Note: the PDK is modified. The flow below ran on ASAP7 with modified .lib files, in which the cells' delays, pin capacitances and power were randomly rescaled. The results are therefore not those of the original ASAP7. The other PDK files (.lef, .gds, wire RC) are unchanged.

===== config.mk =====
export PLATFORM = asap7
export DESIGN_NAME = parking_gate_detector
export DESIGN_NICKNAME = d
export VERILOG_FILES = /design/src/rtl/parking_pkg.sv /design/src/rtl/sensor_debounce.sv /design/src/rtl/parking_gate_detector.sv
export SDC_FILE = /design/constraint.sdc
export NUM_CORES = 1
export LEC_CHECK = 0
export ABC_AREA = 1
export BUFFER_PORTS_ARGS = -buffer_cell BUFx4_ASAP7_75t_R
export CAP_MARGIN = 20
export CORE_AREA = 1.5 1.5 9.6 9.8
export CORNER = WC
export CTS_BUF_LIST = BUFx16f_ASAP7_75t_R
export DETAILED_ROUTE_END_ITERATION = 16
export DIE_AREA = 0 0 11.1 11.3
export PLACE_DENSITY = 0.67
export SLEW_MARGIN = 20
export SYNTH_ARGS = -nofsm -noshare
export SYNTH_HDL_FRONTEND = slang
export SYNTH_HIERARCHICAL = 1
export SYNTH_MINIMUM_KEEP_SIZE = 0
export SYNTH_SLANG_ARGS = --single-unit
export WC_NLDM_LIB_FILES = /design/modified/asap7sc7p5t_AO_RVT_SS_nldm_211120.lib /design/modified/asap7sc7p5t_INVBUF_RVT_SS_nldm_220122.lib /design/modified/asap7sc7p5t_OA_RVT_SS_nldm_211120.lib /design/modified/asap7sc7p5t_SIMPLE_RVT_SS_nldm_211120.lib /design/modified/asap7sc7p5t_SEQ_RVT_SS_nldm_220123.lib

===== constraint.sdc =====
# times in ps, capacitances in fF
create_clock -name clk -period 555 [get_ports clk]
set_input_delay 55.5 -clock clk [delete_from_list [all_inputs] [get_ports clk]]
set_output_delay 55.5 -clock clk [all_outputs]
set_load 1 [all_outputs]

===== src/rtl/parking_pkg.sv =====
// parking_pkg: gate FSM state enum and filtered sensor-pair encodings {outer, inner}
package parking_pkg;
  typedef enum logic [2:0] {IDLE, IN_1, IN_2, IN_3, OUT_1, OUT_2, OUT_3, ERR} gate_state_t;
  localparam logic [1:0] CLEAR      = 2'b00;
  localparam logic [1:0] OUTER_ONLY = 2'b10;
  localparam logic [1:0] INNER_ONLY = 2'b01;
  localparam logic [1:0] BOTH       = 2'b11;
endpackage


===== src/rtl/sensor_debounce.sv =====
// sensor_debounce: 2-flop synchroniser plus debounce filter for one beam sensor
// ports: clk, reset (async high), raw (asynchronous beam input), filtered (clean level)
module sensor_debounce #(
  parameter int DEBOUNCE_CYCLES = 4
) (
  input  logic clk,
  input  logic reset,
  input  logic raw,
  output logic filtered
);
  localparam int CW = $clog2(DEBOUNCE_CYCLES + 1);
  logic [1:0]    sync;
  logic [CW-1:0] cnt;
  always_ff @(posedge clk or posedge reset)
    if (reset) begin
      sync     <= '0;
      cnt      <= '0;
      filtered <= 1'b0;
    end else begin
      sync <= {sync[0], raw};
      if (sync[1] == filtered) cnt <= '0;
      else if (cnt == CW'(DEBOUNCE_CYCLES - 1)) begin
        filtered <= sync[1];
        cnt      <= '0;
      end else cnt <= cnt + 1'b1;
    end
endmodule


===== src/rtl/parking_gate_detector.sv =====
// parking_gate_detector: debounced two-beam gate direction detector emitting enter/exit/error pulses
// ports: clk, reset (async high), sensor_outer/sensor_inner (raw beams), car_enter/car_exit/seq_error (1-cycle pulses), busy
module parking_gate_detector
  import parking_pkg::*;
#(
  parameter int DEBOUNCE_CYCLES = 4,
  parameter int TIMEOUT_CYCLES  = 1000
) (
  input  logic clk,
  input  logic reset,
  input  logic sensor_outer,
  input  logic sensor_inner,
  output logic car_enter,
  output logic car_exit,
  output logic seq_error,
  output logic busy
);
  localparam int TW = $clog2(TIMEOUT_CYCLES);
  logic          o, i;
  logic [1:0]    pair;
  gate_state_t   state, legal, nxt;
  logic [TW-1:0] tcnt;
  logic          in_progress, timeout, enter_d, exit_d, err_d;

  sensor_debounce #(.DEBOUNCE_CYCLES(DEBOUNCE_CYCLES)) u_outer (
    .clk(clk), .reset(reset), .raw(sensor_outer), .filtered(o)
  );
  sensor_debounce #(.DEBOUNCE_CYCLES(DEBOUNCE_CYCLES)) u_inner (
    .clk(clk), .reset(reset), .raw(sensor_inner), .filtered(i)
  );

  assign pair        = {o, i};
  assign in_progress = (state != IDLE) && (state != ERR);
  assign timeout     = in_progress && (tcnt == TW'(TIMEOUT_CYCLES - 1));

  always_ff @(posedge clk or posedge reset)
    if (reset) begin
      state     <= IDLE;
      tcnt      <= '0;
      car_enter <= 1'b0;
      car_exit  <= 1'b0;
      seq_error <= 1'b0;
      busy      <= 1'b0;
    end else begin
      state     <= nxt;
      tcnt      <= (nxt != state || !in_progress) ? '0 : tcnt + 1'b1;
      car_enter <= enter_d;
      car_exit  <= exit_d;
      seq_error <= err_d;
      busy      <= nxt != IDLE;
    end

  // a real transition on the timeout edge takes priority over the timeout
  always_comb begin
    legal = state;
    case (state)
      IDLE:  legal = pair == OUTER_ONLY ? IN_1  : pair == INNER_ONLY ? OUT_1 : pair == BOTH       ? ERR  : IDLE;
      IN_1:  legal = pair == BOTH       ? IN_2  : pair == INNER_ONLY ? IN_3  : pair == CLEAR      ? IDLE : IN_1;
      IN_2:  legal = pair == INNER_ONLY ? IN_3  : pair == OUTER_ONLY ? IN_1  : pair == CLEAR      ? ERR  : IN_2;
      IN_3:  legal = pair == CLEAR      ? IDLE  : pair == BOTH       ? IN_2  : pair == OUTER_ONLY ? ERR  : IN_3;
      OUT_1: legal = pair == BOTH       ? OUT_2 : pair == OUTER_ONLY ? OUT_3 : pair == CLEAR      ? IDLE : OUT_1;
      OUT_2: legal = pair == OUTER_ONLY ? OUT_3 : pair == INNER_ONLY ? OUT_1 : pair == CLEAR      ? ERR  : OUT_2;
      OUT_3: legal = pair == CLEAR      ? IDLE  : pair == BOTH       ? OUT_2 : pair == INNER_ONLY ? ERR  : OUT_3;
      ERR:   legal = pair == CLEAR      ? IDLE  : ERR;
      default: legal = IDLE;
    endcase
    nxt = (legal == state && timeout) ? ERR : legal;
  end

  always_comb begin
    enter_d = state == IN_3  && nxt == IDLE;
    exit_d  = state == OUT_3 && nxt == IDLE;
    err_d   = state != ERR   && nxt == ERR;
  end
endmodule


===== asap7_excerpts/config.mk =====
# Excerpt of asap7/config.mk
# A value set with ?= is a default, which the design's own settings replace.
export DONT_USE_CELLS          = *x1p*_ASAP7* *xp*_ASAP7*
export DONT_USE_CELLS          += SDF* ICG*
export MIN_ROUTING_LAYER       ?= M2
export MIN_CLK_ROUTING_LAYER   ?= M4
export MAX_ROUTING_LAYER       ?= M7

===== asap7_excerpts/tech.lef =====
# Excerpt of asap7/lef/asap7_tech_1x_201209.lef
LAYER M1
  TYPE ROUTING ;
  DIRECTION VERTICAL ;
  PITCH 0.036 ;
  WIDTH 0.018 ;
END M1
LAYER M2
  TYPE ROUTING ;
  DIRECTION HORIZONTAL ;
  WIDTH 0.018 ;
  PITCH 0.045 0.036 ;
END M2
LAYER M3
  TYPE ROUTING ;
  DIRECTION VERTICAL ;
  PITCH 0.036 ;
  WIDTH 0.018 ;
END M3
LAYER M4
  TYPE ROUTING ;
  DIRECTION HORIZONTAL ;
  PITCH 0.048 ;
  WIDTH 0.024 ;
END M4
LAYER M5
  TYPE ROUTING ;
  DIRECTION VERTICAL ;
  PITCH 0.048 ;
  WIDTH 0.024 ;
END M5
LAYER M6
  TYPE ROUTING ;
  DIRECTION HORIZONTAL ;
  PITCH 0.064 ;
  WIDTH 0.032 ;
END M6
LAYER M7
  TYPE ROUTING ;
  DIRECTION VERTICAL ;
  PITCH 0.064 ;
  WIDTH 0.032 ;
  TYPE ROUTING ;
  DIRECTION VERTICAL ;
END M7
# Excerpt of asap7/lef/asap7sc7p5t_28_R_1x_220121a.lef
SITE asap7sc7p5t
  CLASS CORE ;
  SIZE 0.054 BY 0.270 ;
END asap7sc7p5t

===== asap7_excerpts/setRC.tcl =====
# Excerpt of asap7/setRC.tcl
# Resistance in kohm and capacitance in fF, per um of wire. Final timing uses extracted values instead.
set_layer_rc -layer M2 -resistance 4.62311E-02 -capacitance 1.84542E-01
set_layer_rc -layer M3 -resistance 3.63251E-02 -capacitance 1.53955E-01
set_layer_rc -layer M4 -resistance 2.03083E-02 -capacitance 1.89434E-01
set_layer_rc -layer M5 -resistance 1.93005E-02 -capacitance 1.71593E-01
set_layer_rc -layer M6 -resistance 1.18619E-02 -capacitance 1.76146E-01
set_layer_rc -layer M7 -resistance 1.25311E-02 -capacitance 1.47030E-01
set_wire_rc -signal -resistance 3.23151E-02 -capacitance 1.73323E-01
set_wire_rc -clock -resistance 5.13971E-02 -capacitance 1.44549E-01

===== asap7_excerpts/modified/cells.lib =====
/* modified .lib (not the original values) */
/* Excerpt of the modified library that the flow read. It holds, for a selection of cell families,
   the type with the most instances after synthesis (run 1). Some cells of the worst setup path
   after layout (run 1) are included. Delay tables are given for some arcs of that path, cut to the
   rows and columns near its slews and loads. The other tables are samples, cut to their first index
   points. All files have the units and conditions of the first. Other cells, attributes and tables
   are omitted. */
/* /design/modified/asap7sc7p5t_INVBUF_RVT_SS_nldm_220122.lib (modified) */
library (asap7sc7p5t_INVBUF_RVT_SS_nldm_211120) {
  delay_model : table_lookup;
  capacitive_load_unit (1,ff);
  leakage_power_unit : "1pW";
  time_unit : "1ps";
  voltage_unit : "1V";
  nom_voltage : 0.63;
  lu_table_template (delay_template_7x7_x1) {
    variable_1 : input_net_transition;
    variable_2 : total_output_net_capacitance;
  }
  cell (BUFx12f_ASAP7_75t_R) {
    area : 0.26244;
    leakage_power () {
      value : 22178.2;
    }
    pin (Y) {
      direction : output;
      function : "A";
    }
    pin (A) {
      direction : input;
      capacitance : 2.26282;
    }
  }
  cell (BUFx3_ASAP7_75t_R) {
    area : 0.08748;
    pin (Y) {
      direction : output;
      function : "A";
      timing () {
        related_pin : "A";
        timing_sense : positive_unate;
        timing_type : combinational;
        cell_fall (delay_template_7x7_x1) {
          index_1 ("40, 80");
          index_2 ("2.88, 5.76, 11.52");
          values ( \
            "46.4638, 52.9905, 64.4866", \
            "59.0187, 65.8312, 77.5841" \
          );
        }
      }
    }
    pin (A) {
      direction : input;
      capacitance : 0.611215;
    }
  }
  cell (INVx1_ASAP7_75t_R) {
    area : 0.04374;
    leakage_power () {
      value : 1866.9;
    }
    pin (Y) {
      direction : output;
      function : "!A";
      timing () {
        related_pin : "A";
        timing_sense : negative_unate;
        timing_type : combinational;
        cell_rise (delay_template_7x7_x1) {
          index_1 ("10, 20, 40, 80");
          index_2 ("0.72, 1.44, 2.88");
          values ( \
            "11.7055, 16.4251, 25.6911", \
            "15.21, 20.0288, 29.3156", \
            "20.1677, 26.8262, 36.9058", \
            "26.7299, 36.0015, 49.924" \
          );
        }
      }
    }
    pin (A) {
      direction : input;
      capacitance : 0.561403;
    }
  }
}
/* /design/modified/asap7sc7p5t_OA_RVT_SS_nldm_211120.lib (modified) */
library (asap7sc7p5t_OA_RVT_SS_nldm_211120) {
  lu_table_template (delay_template_7x7_x1) {
    variable_1 : input_net_transition;
    variable_2 : total_output_net_capacitance;
  }
  power_lut_template (power_template_7x7_x1) {
    variable_1 : input_transition_time;
    variable_2 : total_output_net_capacitance;
  }
  cell (OAI21x1_ASAP7_75t_R) {
    area : 0.11664;
    leakage_power () {
      value : 3932.97;
    }
    pin (Y) {
      direction : output;
      function : "(!A1 * !A2) + (!B)";
      timing () {
        related_pin : "A2";
        timing_sense : negative_unate;
        timing_type : combinational;
        cell_rise (delay_template_7x7_x1) {
          index_1 ("20, 40");
          index_2 ("0.72, 1.44, 2.88");
          values ( \
            "16.8326, 20.9667, 29.1202", \
            "20.4842, 25.1595, 33.7064" \
          );
        }
      }
      internal_power () {
        related_pin : "B";
        when : "(!A1 * A2)";
        rise_power (power_template_7x7_x1) {
          index_1 ("5, 10");
          index_2 ("0.72, 1.44");
          values ( \
            "0.278535, 0.28202", \
            "0.273584, 0.277062" \
          );
        }
      }
    }
    pin (A1) {
      direction : input;
      capacitance : 0.853439;
    }
    pin (A2) {
      direction : input;
      capacitance : 0.725725;
    }
    pin (B) {
      direction : input;
      capacitance : 0.969075;
    }
  }
}
/* /design/modified/asap7sc7p5t_SIMPLE_RVT_SS_nldm_211120.lib (modified) */
library (asap7sc7p5t_SIMPLE_RVT_SS_nldm_211120) {
  lu_table_template (delay_template_7x7_x1) {
    variable_1 : input_net_transition;
    variable_2 : total_output_net_capacitance;
  }
  power_lut_template (power_template_7x7_x1) {
    variable_1 : input_transition_time;
    variable_2 : total_output_net_capacitance;
  }
  cell (NAND2x1_ASAP7_75t_R) {
    area : 0.08748;
    leakage_power () {
      value : 1468.66;
    }
    pin (Y) {
      direction : output;
      function : "(!A) + (!B)";
      internal_power () {
        related_pin : "B";
        rise_power (power_template_7x7_x1) {
          index_1 ("5, 10");
          index_2 ("0.72, 1.44, 2.88");
          values ( \
            "0.151737, 0.156483, 0.159936", \
            "0.145505, 0.151448, 0.155564" \
          );
        }
      }
    }
    pin (A) {
      direction : input;
      capacitance : 0.702923;
    }
    pin (B) {
      direction : input;
      capacitance : 0.702577;
    }
  }
  cell (NAND3x1_ASAP7_75t_R) {
    area : 0.16038;
    pin (Y) {
      direction : output;
      function : "(!A) + (!B) + (!C)";
      timing () {
        related_pin : "C";
        timing_sense : negative_unate;
        timing_type : combinational;
        cell_rise (delay_template_7x7_x1) {
          index_1 ("20, 40");
          index_2 ("1.44, 2.88");
          values ( \
            "29.1667, 38.1472", \
            "36.1897, 45.2665" \
          );
        }
      }
    }
    pin (A) {
      direction : input;
      capacitance : 0.916028;
    }
    pin (B) {
      direction : input;
      capacitance : 0.890044;
    }
    pin (C) {
      direction : input;
      capacitance : 0.850653;
    }
  }
  cell (NOR2x2_ASAP7_75t_R) {
    area : 0.1458;
    leakage_power () {
      value : 5869.98;
    }
    pin (Y) {
      direction : output;
      function : "(!A * !B)";
      timing () {
        related_pin : "B";
        timing_sense : negative_unate;
        timing_type : combinational;
        cell_rise (delay_template_7x7_x1) {
          index_1 ("20, 40, 80");
          index_2 ("1.44, 2.88");
          values ( \
            "24.6836, 31.7908", \
            "30.6992, 40.0737", \
            "37.9789, 50.5907" \
          );
        }
      }
    }
    pin (A) {
      direction : input;
      capacitance : 1.61102;
    }
    pin (B) {
      direction : input;
      capacitance : 1.71523;
    }
  }
  cell (OR3x1_ASAP7_75t_R) {
    area : 0.08748;
    leakage_power () {
      value : 1718.49;
    }
    pin (Y) {
      direction : output;
      function : "(A) + (B) + (C)";
      timing () {
        related_pin : "A";
        timing_sense : positive_unate;
        timing_type : combinational;
        cell_rise (delay_template_7x7_x1) {
          index_1 ("5, 10");
          index_2 ("0.72, 1.44");
          values ( \
            "22.9085, 28.712", \
            "24.9852, 30.8173" \
          );
        }
      }
    }
    pin (A) {
      direction : input;
      capacitance : 0.411884;
    }
    pin (B) {
      direction : input;
      capacitance : 0.383177;
    }
    pin (C) {
      direction : input;
      capacitance : 0.383568;
    }
  }
  cell (TIEHIx1_ASAP7_75t_R) {
    area : 0.04374;
    leakage_power () {
      value : 1.48965;
    }
    pin (H) {
      direction : output;
      function : "1";
    }
  }
  cell (XOR2x2_ASAP7_75t_R) {
    area : 0.16038;
    leakage_power () {
      value : 5431.02;
    }
    pin (Y) {
      direction : output;
      function : "(A * !B) + (!A * B)";
      timing () {
        related_pin : "A";
        timing_sense : positive_unate;
        timing_type : combinational;
        when : "!B";
        cell_rise (delay_template_7x7_x1) {
          index_1 ("5, 10, 20");
          index_2 ("1.44, 2.88, 5.76");
          values ( \
            "49.8908, 59.1123, 75.0009", \
            "52.0907, 61.2925, 77.1699", \
            "55.8803, 65.0818, 80.9336" \
          );
        }
      }
    }
    pin (A) {
      direction : input;
      capacitance : 0.660859;
    }
    pin (B) {
      direction : input;
      capacitance : 0.702902;
    }
  }
}
/* /design/modified/asap7sc7p5t_SEQ_RVT_SS_nldm_220123.lib (modified) */
library (asap7sc7p5t_SEQ_RVT_SS_nldm_220123) {
  lu_table_template (delay_template_7x7) {
    variable_1 : input_net_transition;
    variable_2 : total_output_net_capacitance;
  }
  power_lut_template (passive_power_template_7x1) {
    variable_1 : input_transition_time;
  }
  cell (DFFASRHQNx1_ASAP7_75t_R) {
    area : 0.37908;
    leakage_power () {
      value : 7448.17;
    }
    pin (QN) {
      direction : output;
      function : "IQN";
      timing () {
        related_pin : "CLK";
        timing_sense : non_unate;
        timing_type : rising_edge;
        cell_fall (delay_template_7x7) {
          index_1 ("5, 10, 20");
          index_2 ("0.72, 1.44, 2.88, 5.76");
          values ( \
            "96.4144, 107.638, 124.673, 149.333", \
            "98.6129, 109.862, 126.9, 151.543", \
            "103.055, 114.276, 131.32, 155.974" \
          );
        }
      }
    }
    pin (CLK) {
      direction : input;
      capacitance : 0.386244;
      internal_power () {
        when : "(!D * !RESETN * !SETN * !QN)";
        rise_power (passive_power_template_7x1) {
          index_1 ("5, 10, 20");
          values ( \
            "0.191041, 0.189626, 0.187385" \
          );
        }
      }
    }
    pin (D) {
      direction : input;
      capacitance : 0.469752;
    }
    pin (RESETN) {
      direction : input;
      capacitance : 0.626582;
    }
    pin (SETN) {
      direction : input;
      capacitance : 0.913505;
    }
    ff (IQN,IQNN) {
      clear : "!SETN";
      clocked_on : "CLK";
      next_state : "!D";
      preset : "!RESETN";
    }
  }
}

The following results are with the modified .lib, not the original.
== Cells and area after synthesis (run 1), for the excerpt's cell types ==
{| class="wikitable"
|+ Instances and area
! cell type !! number !! total area (um2)
|-
| INVx1 || 53 || 2.318
|-
| NAND2x1 || 42 || 3.674
|-
| DFFASRHQNx1 || 29 || 10.993
|-
| OAI21x1 || 22 || 2.566
|-
| NAND3x1 || 16 || 2.566
|-
| NOR2x2 || 10 || 1.458
|-
| XOR2x2 || 4 || 0.642
|-
| OR3x1 || 4 || 0.350
|-
| TIEHIx1 || 3 || 0.131
|-
| BUFx12f || 2 || 0.525
|-
| other types (13) || 54 || 6.576
|-
| all cells || 239 || 31.799
|}

== Slew, load and delay along the final worst setup path (run 1) ==
Extracted parasitics: loads include the wires, and delays are computed at the effective capacitance, not at the whole load.

* Path kind: reg2reg
* Launch clock arrival: 63.5 ps

{| class="wikitable"
|+ Arcs
! cell type !! arc !! transitions !! wire delay to the input (ps) !! input slew (ps) !! load capacitance (fF) !! cell delay (ps) !! output arrival (ps)
|-
| DFFASRHQNx1 || CLK -> QN || rise -> fall || 0.0 || 15.1 || 2.48 || 124.3 || 187.9
|-
| BUFx3 || A -> Y || fall -> fall || 0.2 || 67.8 || 5.72 || 61.6 || 249.6
|-
| NAND3x1 || C -> Y || fall -> rise || 0.5 || 32.8 || 2.13 || 38.0 || 288.1
|-
| NOR2x1 || B -> Y || rise -> fall || 0.1 || 47.9 || 1.53 || 41.8 || 329.9
|-
| INVx1 || A -> Y || fall -> rise || 0.1 || 40.9 || 0.87 || 21.7 || 351.7
|-
| NAND3x1 || C -> Y || rise -> fall || 0.0 || 24.7 || 2.49 || 23.9 || 375.6
|-
| OAI21x1 || A2 -> Y || fall -> rise || 0.2 || 35.9 || 1.21 || 22.8 || 398.6
|-
| NAND3x1 || A -> Y || rise -> fall || 0.1 || 32.8 || 0.63 || 15.2 || 414.0
|-
| INVx1 || A -> Y || fall -> rise || 0.0 || 19.1 || 0.77 || 15.2 || 429.2
|-
| NAND2x1 || A -> Y || rise -> fall || 0.1 || 17.1 || 0.70 || 13.1 || 442.4
|-
| INVx1 || A -> Y || fall -> rise || 0.1 || 15.5 || 2.09 || 22.4 || 464.9
|-
| NAND3x2 || C -> Y || rise -> fall || 0.4 || 35.1 || 5.60 || 27.2 || 492.5
|-
| BUFx2 || A -> Y || fall -> fall || 1.3 || 35.2 || 2.04 || 46.1 || 539.8
|-
| NOR2x2 || B -> Y || fall -> rise || 0.4 || 21.3 || 0.87 || 22.2 || 562.4
|}

* Data arrival time: 562.5 ps
* Required time: 578.5 ps
* Slack: 16.0 ps

The following results are with the modified .lib, not the original.
==> results of run 1 <==
power by group through the flow:
stage,combinational [uW],sequential [uW],clock [uW]
finish,206,54.8,66.1
global route,218,55.6,69.0
CTS,184,55.0,67.1
detailed placement,184,55.4,0
global placement,183,55.3,0
floorplan,163,55.1,0
sequential cells by signal, indices dropped and copies added (netlist names):
| register | count |
|---|---|
| u_inner/sync | 2 |
| u_inner/cnt | 3 |
| seq_error | 1 |
| car_enter | 1 |
| car_exit | 1 |
| u_outer/sync | 2 |
| u_outer/cnt | 3 |
| u_inner/filtered | 1 |
| state | 3 |
| busy | 1 |
| tcnt | 10 |
| u_outer/filtered | 1 |
per-stage QoR:
| stage | setup WS [ps] | hold WS [ps] | instance area, um2 | util |
|---|---|---|---|---|
| 6_report | 15.98 | 6.879 | 38.75 | 0.5946 |
| 5_1_grt | -2.244 | 5.336 | 38.75 | 0.5946 |
| 4_1_cts | 0.1492 | 6.378 | 37.43 | 0.5743 |
| 3_5_place_dp | 3.510 | 76.75 | 35.62 | 0.5465 |
| 3_3_place_gp | 4.772 | 76.68 | 35.62 | 0.5465 |
| 2_1_floorplan | 20.62 | 32.87 | 32.94 | - |
cell type report:
| type | count | share of cell area |
|---|---|---|
| Tie cell | 29 | 0.03273 |
| Multi-Input combinational cell | 130 | 0.4255 |
| Inverter | 74 | 0.09782 |
| Timing Repair Buffer | 28 | 0.06847 |
| Clock buffer | 5 | 0.04138 |
| Tap cell | 60 | 0.04515 |
| Sequential cell | 29 | 0.2837 |
| Clock inverter | 3 | 0.005267 |
cells by family after synthesis:
| logic type | count (synthesis) | share of synthesized area |
|---|---|---|
| AND/OR/NAND/NOR | 100 | 0.3902 |
| XOR/XNOR | 7 | 0.03530 |
| AO/OA/AOI/OAI | 23 | 0.08528 |
| flip-flops | 29 | 0.3457 |
| other | 3 | 0.004127 |
| buffers and inverters | 77 | 0.1394 |
what timing repair did:
item	CTS	global route
endpoints found under the setup margin	2	11
setup buffers	0	12
pin swaps	1	4
gates resized for setup	0	10
final timing paths:
kind,slack (ps),startpoint,to
max in group asynchronous,454,reset,tcnt[4]
min in group asynchronous,19,reset,u_inner/cnt[1]
worst max-delay path,16,state[2],tcnt[6]
worst min-delay path,7,sensor_inner,u_inner/sync[0]
worst min register to register,78,u_outer/sync[0],u_outer/sync[1]
worst max register to register,16,state[2],tcnt[6]
synth_stat cells:
library cell and instances:
INVx6 1, XNOR2x2 3, OR4x1 1, TIEHIx1 3, NAND3x2 5, NAND3x1 16, OR3x1 4, OAI21x1 22
INVx2 16, INVx1 53, BUFx12f 2, INVx3 1, NOR2x2 10, OAI22x1 1, NAND2x1 42, DFFASRHQNx1 29
XOR2x2 4, NOR2x1 6, BUFx6f 1, OR2x2 1, INVx8 1, INVx4 2, NAND2x2 15
metal layers:
metal  GRT usage  wire (um)  vias to the layer above  part of all wire
M1             -          -                      768                 -
M2       0.09351        161                     1013              0.38
M3       0.09520        228                       40              0.54
M4       0.01863         22                        9             0.053
M5       0.01285          6                        0             0.014
M6             0          0                        0                 0
M7             0          0                        -                 0
critical path, cell delays in order (launching register included):
cell and delay (ps):
DFFASRHQNx1 124, BUFx3 62, NAND3x1 38, NOR2x1 42, INVx1 22, NAND3x1 24
OAI21x1 23, NAND3x1 15, INVx1 15, NAND2x1 13, INVx1 22, NAND3x2 27
BUFx2 46, NOR2x2 22
==> results.yml, run 1 <==
routing:
  drc_errors: 0
  vias_per_cell: 5.112
  detail_route.first_pass.iterations: 2
  postRouteAntennaNets: 0
  routed_wl_um: 419
  num_vias: 1830
  first_iter_violations: 5
  wire_per_inst_um: 1.170
cells_and_area:
  multiInputGateArea_um2: 16.49
  num_antenna_cells: 0
  fill_cells: 332
  syn2layout_area_growth_pct: 21.87
  layout_common_cells: "INVx1, NAND2x1, DFFASRHQNx1, TIEHIx1, OAI21x1"
  fin_cells: 358
  layout_commonest_cell: "INVx1"
  nets: 301
  drive_gt1_frac: 0.3356
  seq_area_um2: 10.99
min_path:
  whs_path_depth: 1
  hold_path.class: "primary input to flip-flop"
logic_synthesis:
  ys_warn_count: 34
  synth_area_leaders: "DFFASRHQNx1, NAND2x1, NAND3x1, OAI21x1, INVx1"
  ys_seq_area_frac: 0.3457
  syn_area_um2: 31.80
  synth_cells: 239
  synth-seq-cells: 29
  synth_top_area_frac: 0.3457
  yosysUniqueCellTypes: 23
  avgSynthCellArea_um2: 0.1331
  synth_top_area_cell: "DFFASRHQNx1"
die:
  die_w_um: 11.10
  start_util: 0.4879
  core_um2: 65.17
  die_area_um2: 125.4
  die_h_um: 11.30
  io-pin-count: 8
  row_count: 30
worst_setup_path:
  crit_type: "flip-flop to flip-flop"
  crit_path_start_kind: "flip-flop"
  cp_max_fo: 7
  arrival_ps: 563
  end_kind: "flip-flop"
  r2r_cells: 13
  crit_required_ps: 579
sta:
  setup_tns_ps: 0
  worstMarginPinSlew_ps: 202.9
  fmax_ghz: 1.855
  finalHoldViolations: 0
  skew_ps: 3.106
  slew_headroom: 0.3659
  final_max_slew_viol_count: 0
  min_period_ps: 539.0
  finalCritPeriodShare: 0.9712
  setup_viol_count_final: 0
power:
  combPwrFrac: 0.630
  p_seq_frac: 0.168
  clkPwrFrac: 0.202
  power.internal_uw: 175.0
  p_total_uw: 327.0
  leakagePower_uw: 0.7235
  p_switching_uw: 151.3
  peakVddDrop_mv: 2.021
  p_per_area_nw_per_um2: 8438
  switching_share: 0.4627
placed_design:
  hpwl_um: 341.5
  dpl.cell_count: 338
  place.gp.congestion: 0.5219
  port_buffers: 7
clock_tree:
  clock_sinks: 29
  tritoncts: "done"
  cts_max_level: 2
  path_clk_slew_ps: 15
  cts_buffers: 5
  root_buffer: "BUFx16f"
  cts.path.max_buffers: 2
  clk_latency_ps: 64
  hold_buffers: 0
grt:
  grt_pass1_vias: 1722
  grt_use_total: 0.04539
  grt_pass1_wl_um: 732
  grt-ovfl-total: 0
  grt_start_max_net_pins: 18
status:
  status: "complete, no violations"
flow_run:
  max_cap_viol_count: 0
Note: power is estimated with default switching activity, not from simulation.
==> inputs of run 2 (changes only) <==
--- a/config.mk
+++ b/config.mk
@@ -14,6 +14,7 @@
 export DETAILED_ROUTE_END_ITERATION = 16
 export DIE_AREA = 0 0 11.1 11.3
 export PLACE_DENSITY = 0.67
+export RECOVER_POWER = 100
 export SLEW_MARGIN = 20
 export SYNTH_ARGS = -nofsm -noshare
 export SYNTH_HDL_FRONTEND = slang
The following results are with the modified .lib, not the original.
==> results.yml, run 2 (synthesized netlist as in run 1, its figures left out) <==
cells_and_area:
  top_register: "tcnt"
  nets: 301
  fin_cells: 358
  multiInputGateArea_um2: 16.37
  final_area_um2: 38.64
  layout_common_cells: "INVx1, NAND2x1, DFFASRHQNx1, TIEHIx1, OAI21x1"
  seq_area_um2: 10.99
  fin_util: 0.5928
  syn2layout_area_growth_pct: 21.50
  largest_register_ffs: 10
  layout_commonest_cell: "INVx1"
  num_antenna_cells: 0
  drive_gt1_frac: 0.3289
  fill_cells: 333
routing:
  num_vias: 1833
  vias_per_cell: 5.120
  first_iter_violations: 5
  detail_route.first_pass.iterations: 2
  wire_per_inst_um: 1.170
  routed_wl_um: 419
  postRouteAntennaNets: 0
  drc_errors: 0
power:
  leakagePower_uw: 0.7214
  p_per_area_nw_per_um2: 8442
  peakVddDrop_mv: 2.018
placed_design:
  port_buffers: 7
  hpwl_um: 341.5
  place.gp.congestion: 0.5219
  placed_area_um2: 35.62
  dpl.cell_count: 338
clock_tree:
  path_clk_slew_ps: 15
  root_buffer: "BUFx16f"
  tritoncts: "done"
  clk_latency_ps: 64
  cts_buffers: 5
  cts_max_level: 2
  cts.path.max_buffers: 2
  hold_buffers: 0
  clock_sinks: 29
worst_setup_path:
  crit_required_ps: 579
  end_kind: "flip-flop"
  arrival_ps: 563
  crit_path_start_kind: "flip-flop"
  cp_max_fo: 7
  crit_type: "flip-flop to flip-flop"
sta:
  skew_ps: 3.106
  finalCritPeriodShare: 0.9712
  slew_headroom: 0.3659
  final_max_slew_viol_count: 0
  setup_tns_ps: 0
  fmax_ghz: 1.855
  setup_viol_count_final: 0
  worstMarginPinSlew_ps: 202.9
  min_period_ps: 539.0
  finalHoldViolations: 0
min_path:
  hold_path.class: "primary input to flip-flop"
grt:
  grt-ovfl-total: 0
  grt_start_max_net_pins: 18
  grt_use_total: 0.04539
  grt_pass1_vias: 1722
  grt_pass1_wl_um: 732
die:
  row_count: 30
  start_util: 0.4879
  die_w_um: 11.10
  die_area_um2: 125.4
  die_h_um: 11.30
  io-pin-count: 8
  core_um2: 65.17
flow_run:
  max_cap_viol_count: 0
status:
  status: "complete, no violations"
[run 2: what timing repair did]
| action | 4_1_cts | 5_1_grt |
|---|---|---|
| resized for setup | 0 | 10 |
| setup buffers | 0 | 12 |
| setup endpoints to repair | 2 | 11 |
| pin swaps | 1 | 4 |
[run 2: area by class of cell]
class | instances | area share
clock buffer | 5 | 0.04151
clock inverter | 3 | 0.005283
inverter | 74 | 0.09811
multi-input combinational | 130 | 0.4238
sequential | 29 | 0.2845
tap | 60 | 0.04528
tie | 29 | 0.03283
timing repair buffer | 28 | 0.06868
[run 2: worst paths after layout]
check / to / startpoint / depth (start not counted) / slack [ps]
setup / recovery: tcnt[6] / state[2] / 13 / 16
hold / removal: u_inner/sync[0] / sensor_inner / 1 / 7
setup reg to reg: tcnt[6] / state[2] / 13 / 16
hold reg to reg: u_outer/sync[1] / u_outer/sync[0] / 1 / 78
max in group asynchronous: tcnt[4] / reset / 2 / 454
min in group asynchronous: u_inner/cnt[1] / reset / 2 / 19
[run 2: where the power goes]
part	switching, uW	internal, uW
combinational	121	83.6
sequential	8.63	46.1
clock	21.2	44.9
total	151	175
[run 2: layer usage]
metal,wire (um),up-vias,share of wire,global-route usage
M1,-,768,-,-
M2,162,1014,0.39,0.09351
M3,228,42,0.54,0.09520
M4,22,9,0.053,0.01863
M5,6,0,0.014,0.01285
M6,0,0,0,0
M7,0,-,0,0
[run 2: stage by stage]
stage | total power, uW | hold WS (ps) | worst slack, ps
3_5_place_dp | 239.1 | 76.75 | 3.510
6_report | 326.2 | 6.878 | 15.98
2_1_floorplan | 218.1 | 32.87 | 20.62
4_1_cts | 306.1 | 6.378 | 0.1492
3_3_place_gp | 238.4 | 76.68 | 4.772
5_1_grt | 341.5 | 5.336 | -2.244
[run 2: worst max-delay path: stages (launching register included)]
cell,delay (ps)
DFFASRHQNx1,124
BUFx3,62
NAND3x1,38
NOR2x1,42
INVx1,22
NAND3x1,24
OAI21x1,23
NAND3x1,15
INVx1,15
NAND2x1,13
INVx1,22
NAND3x2,27
BUFx2,46
NOR2x2,22
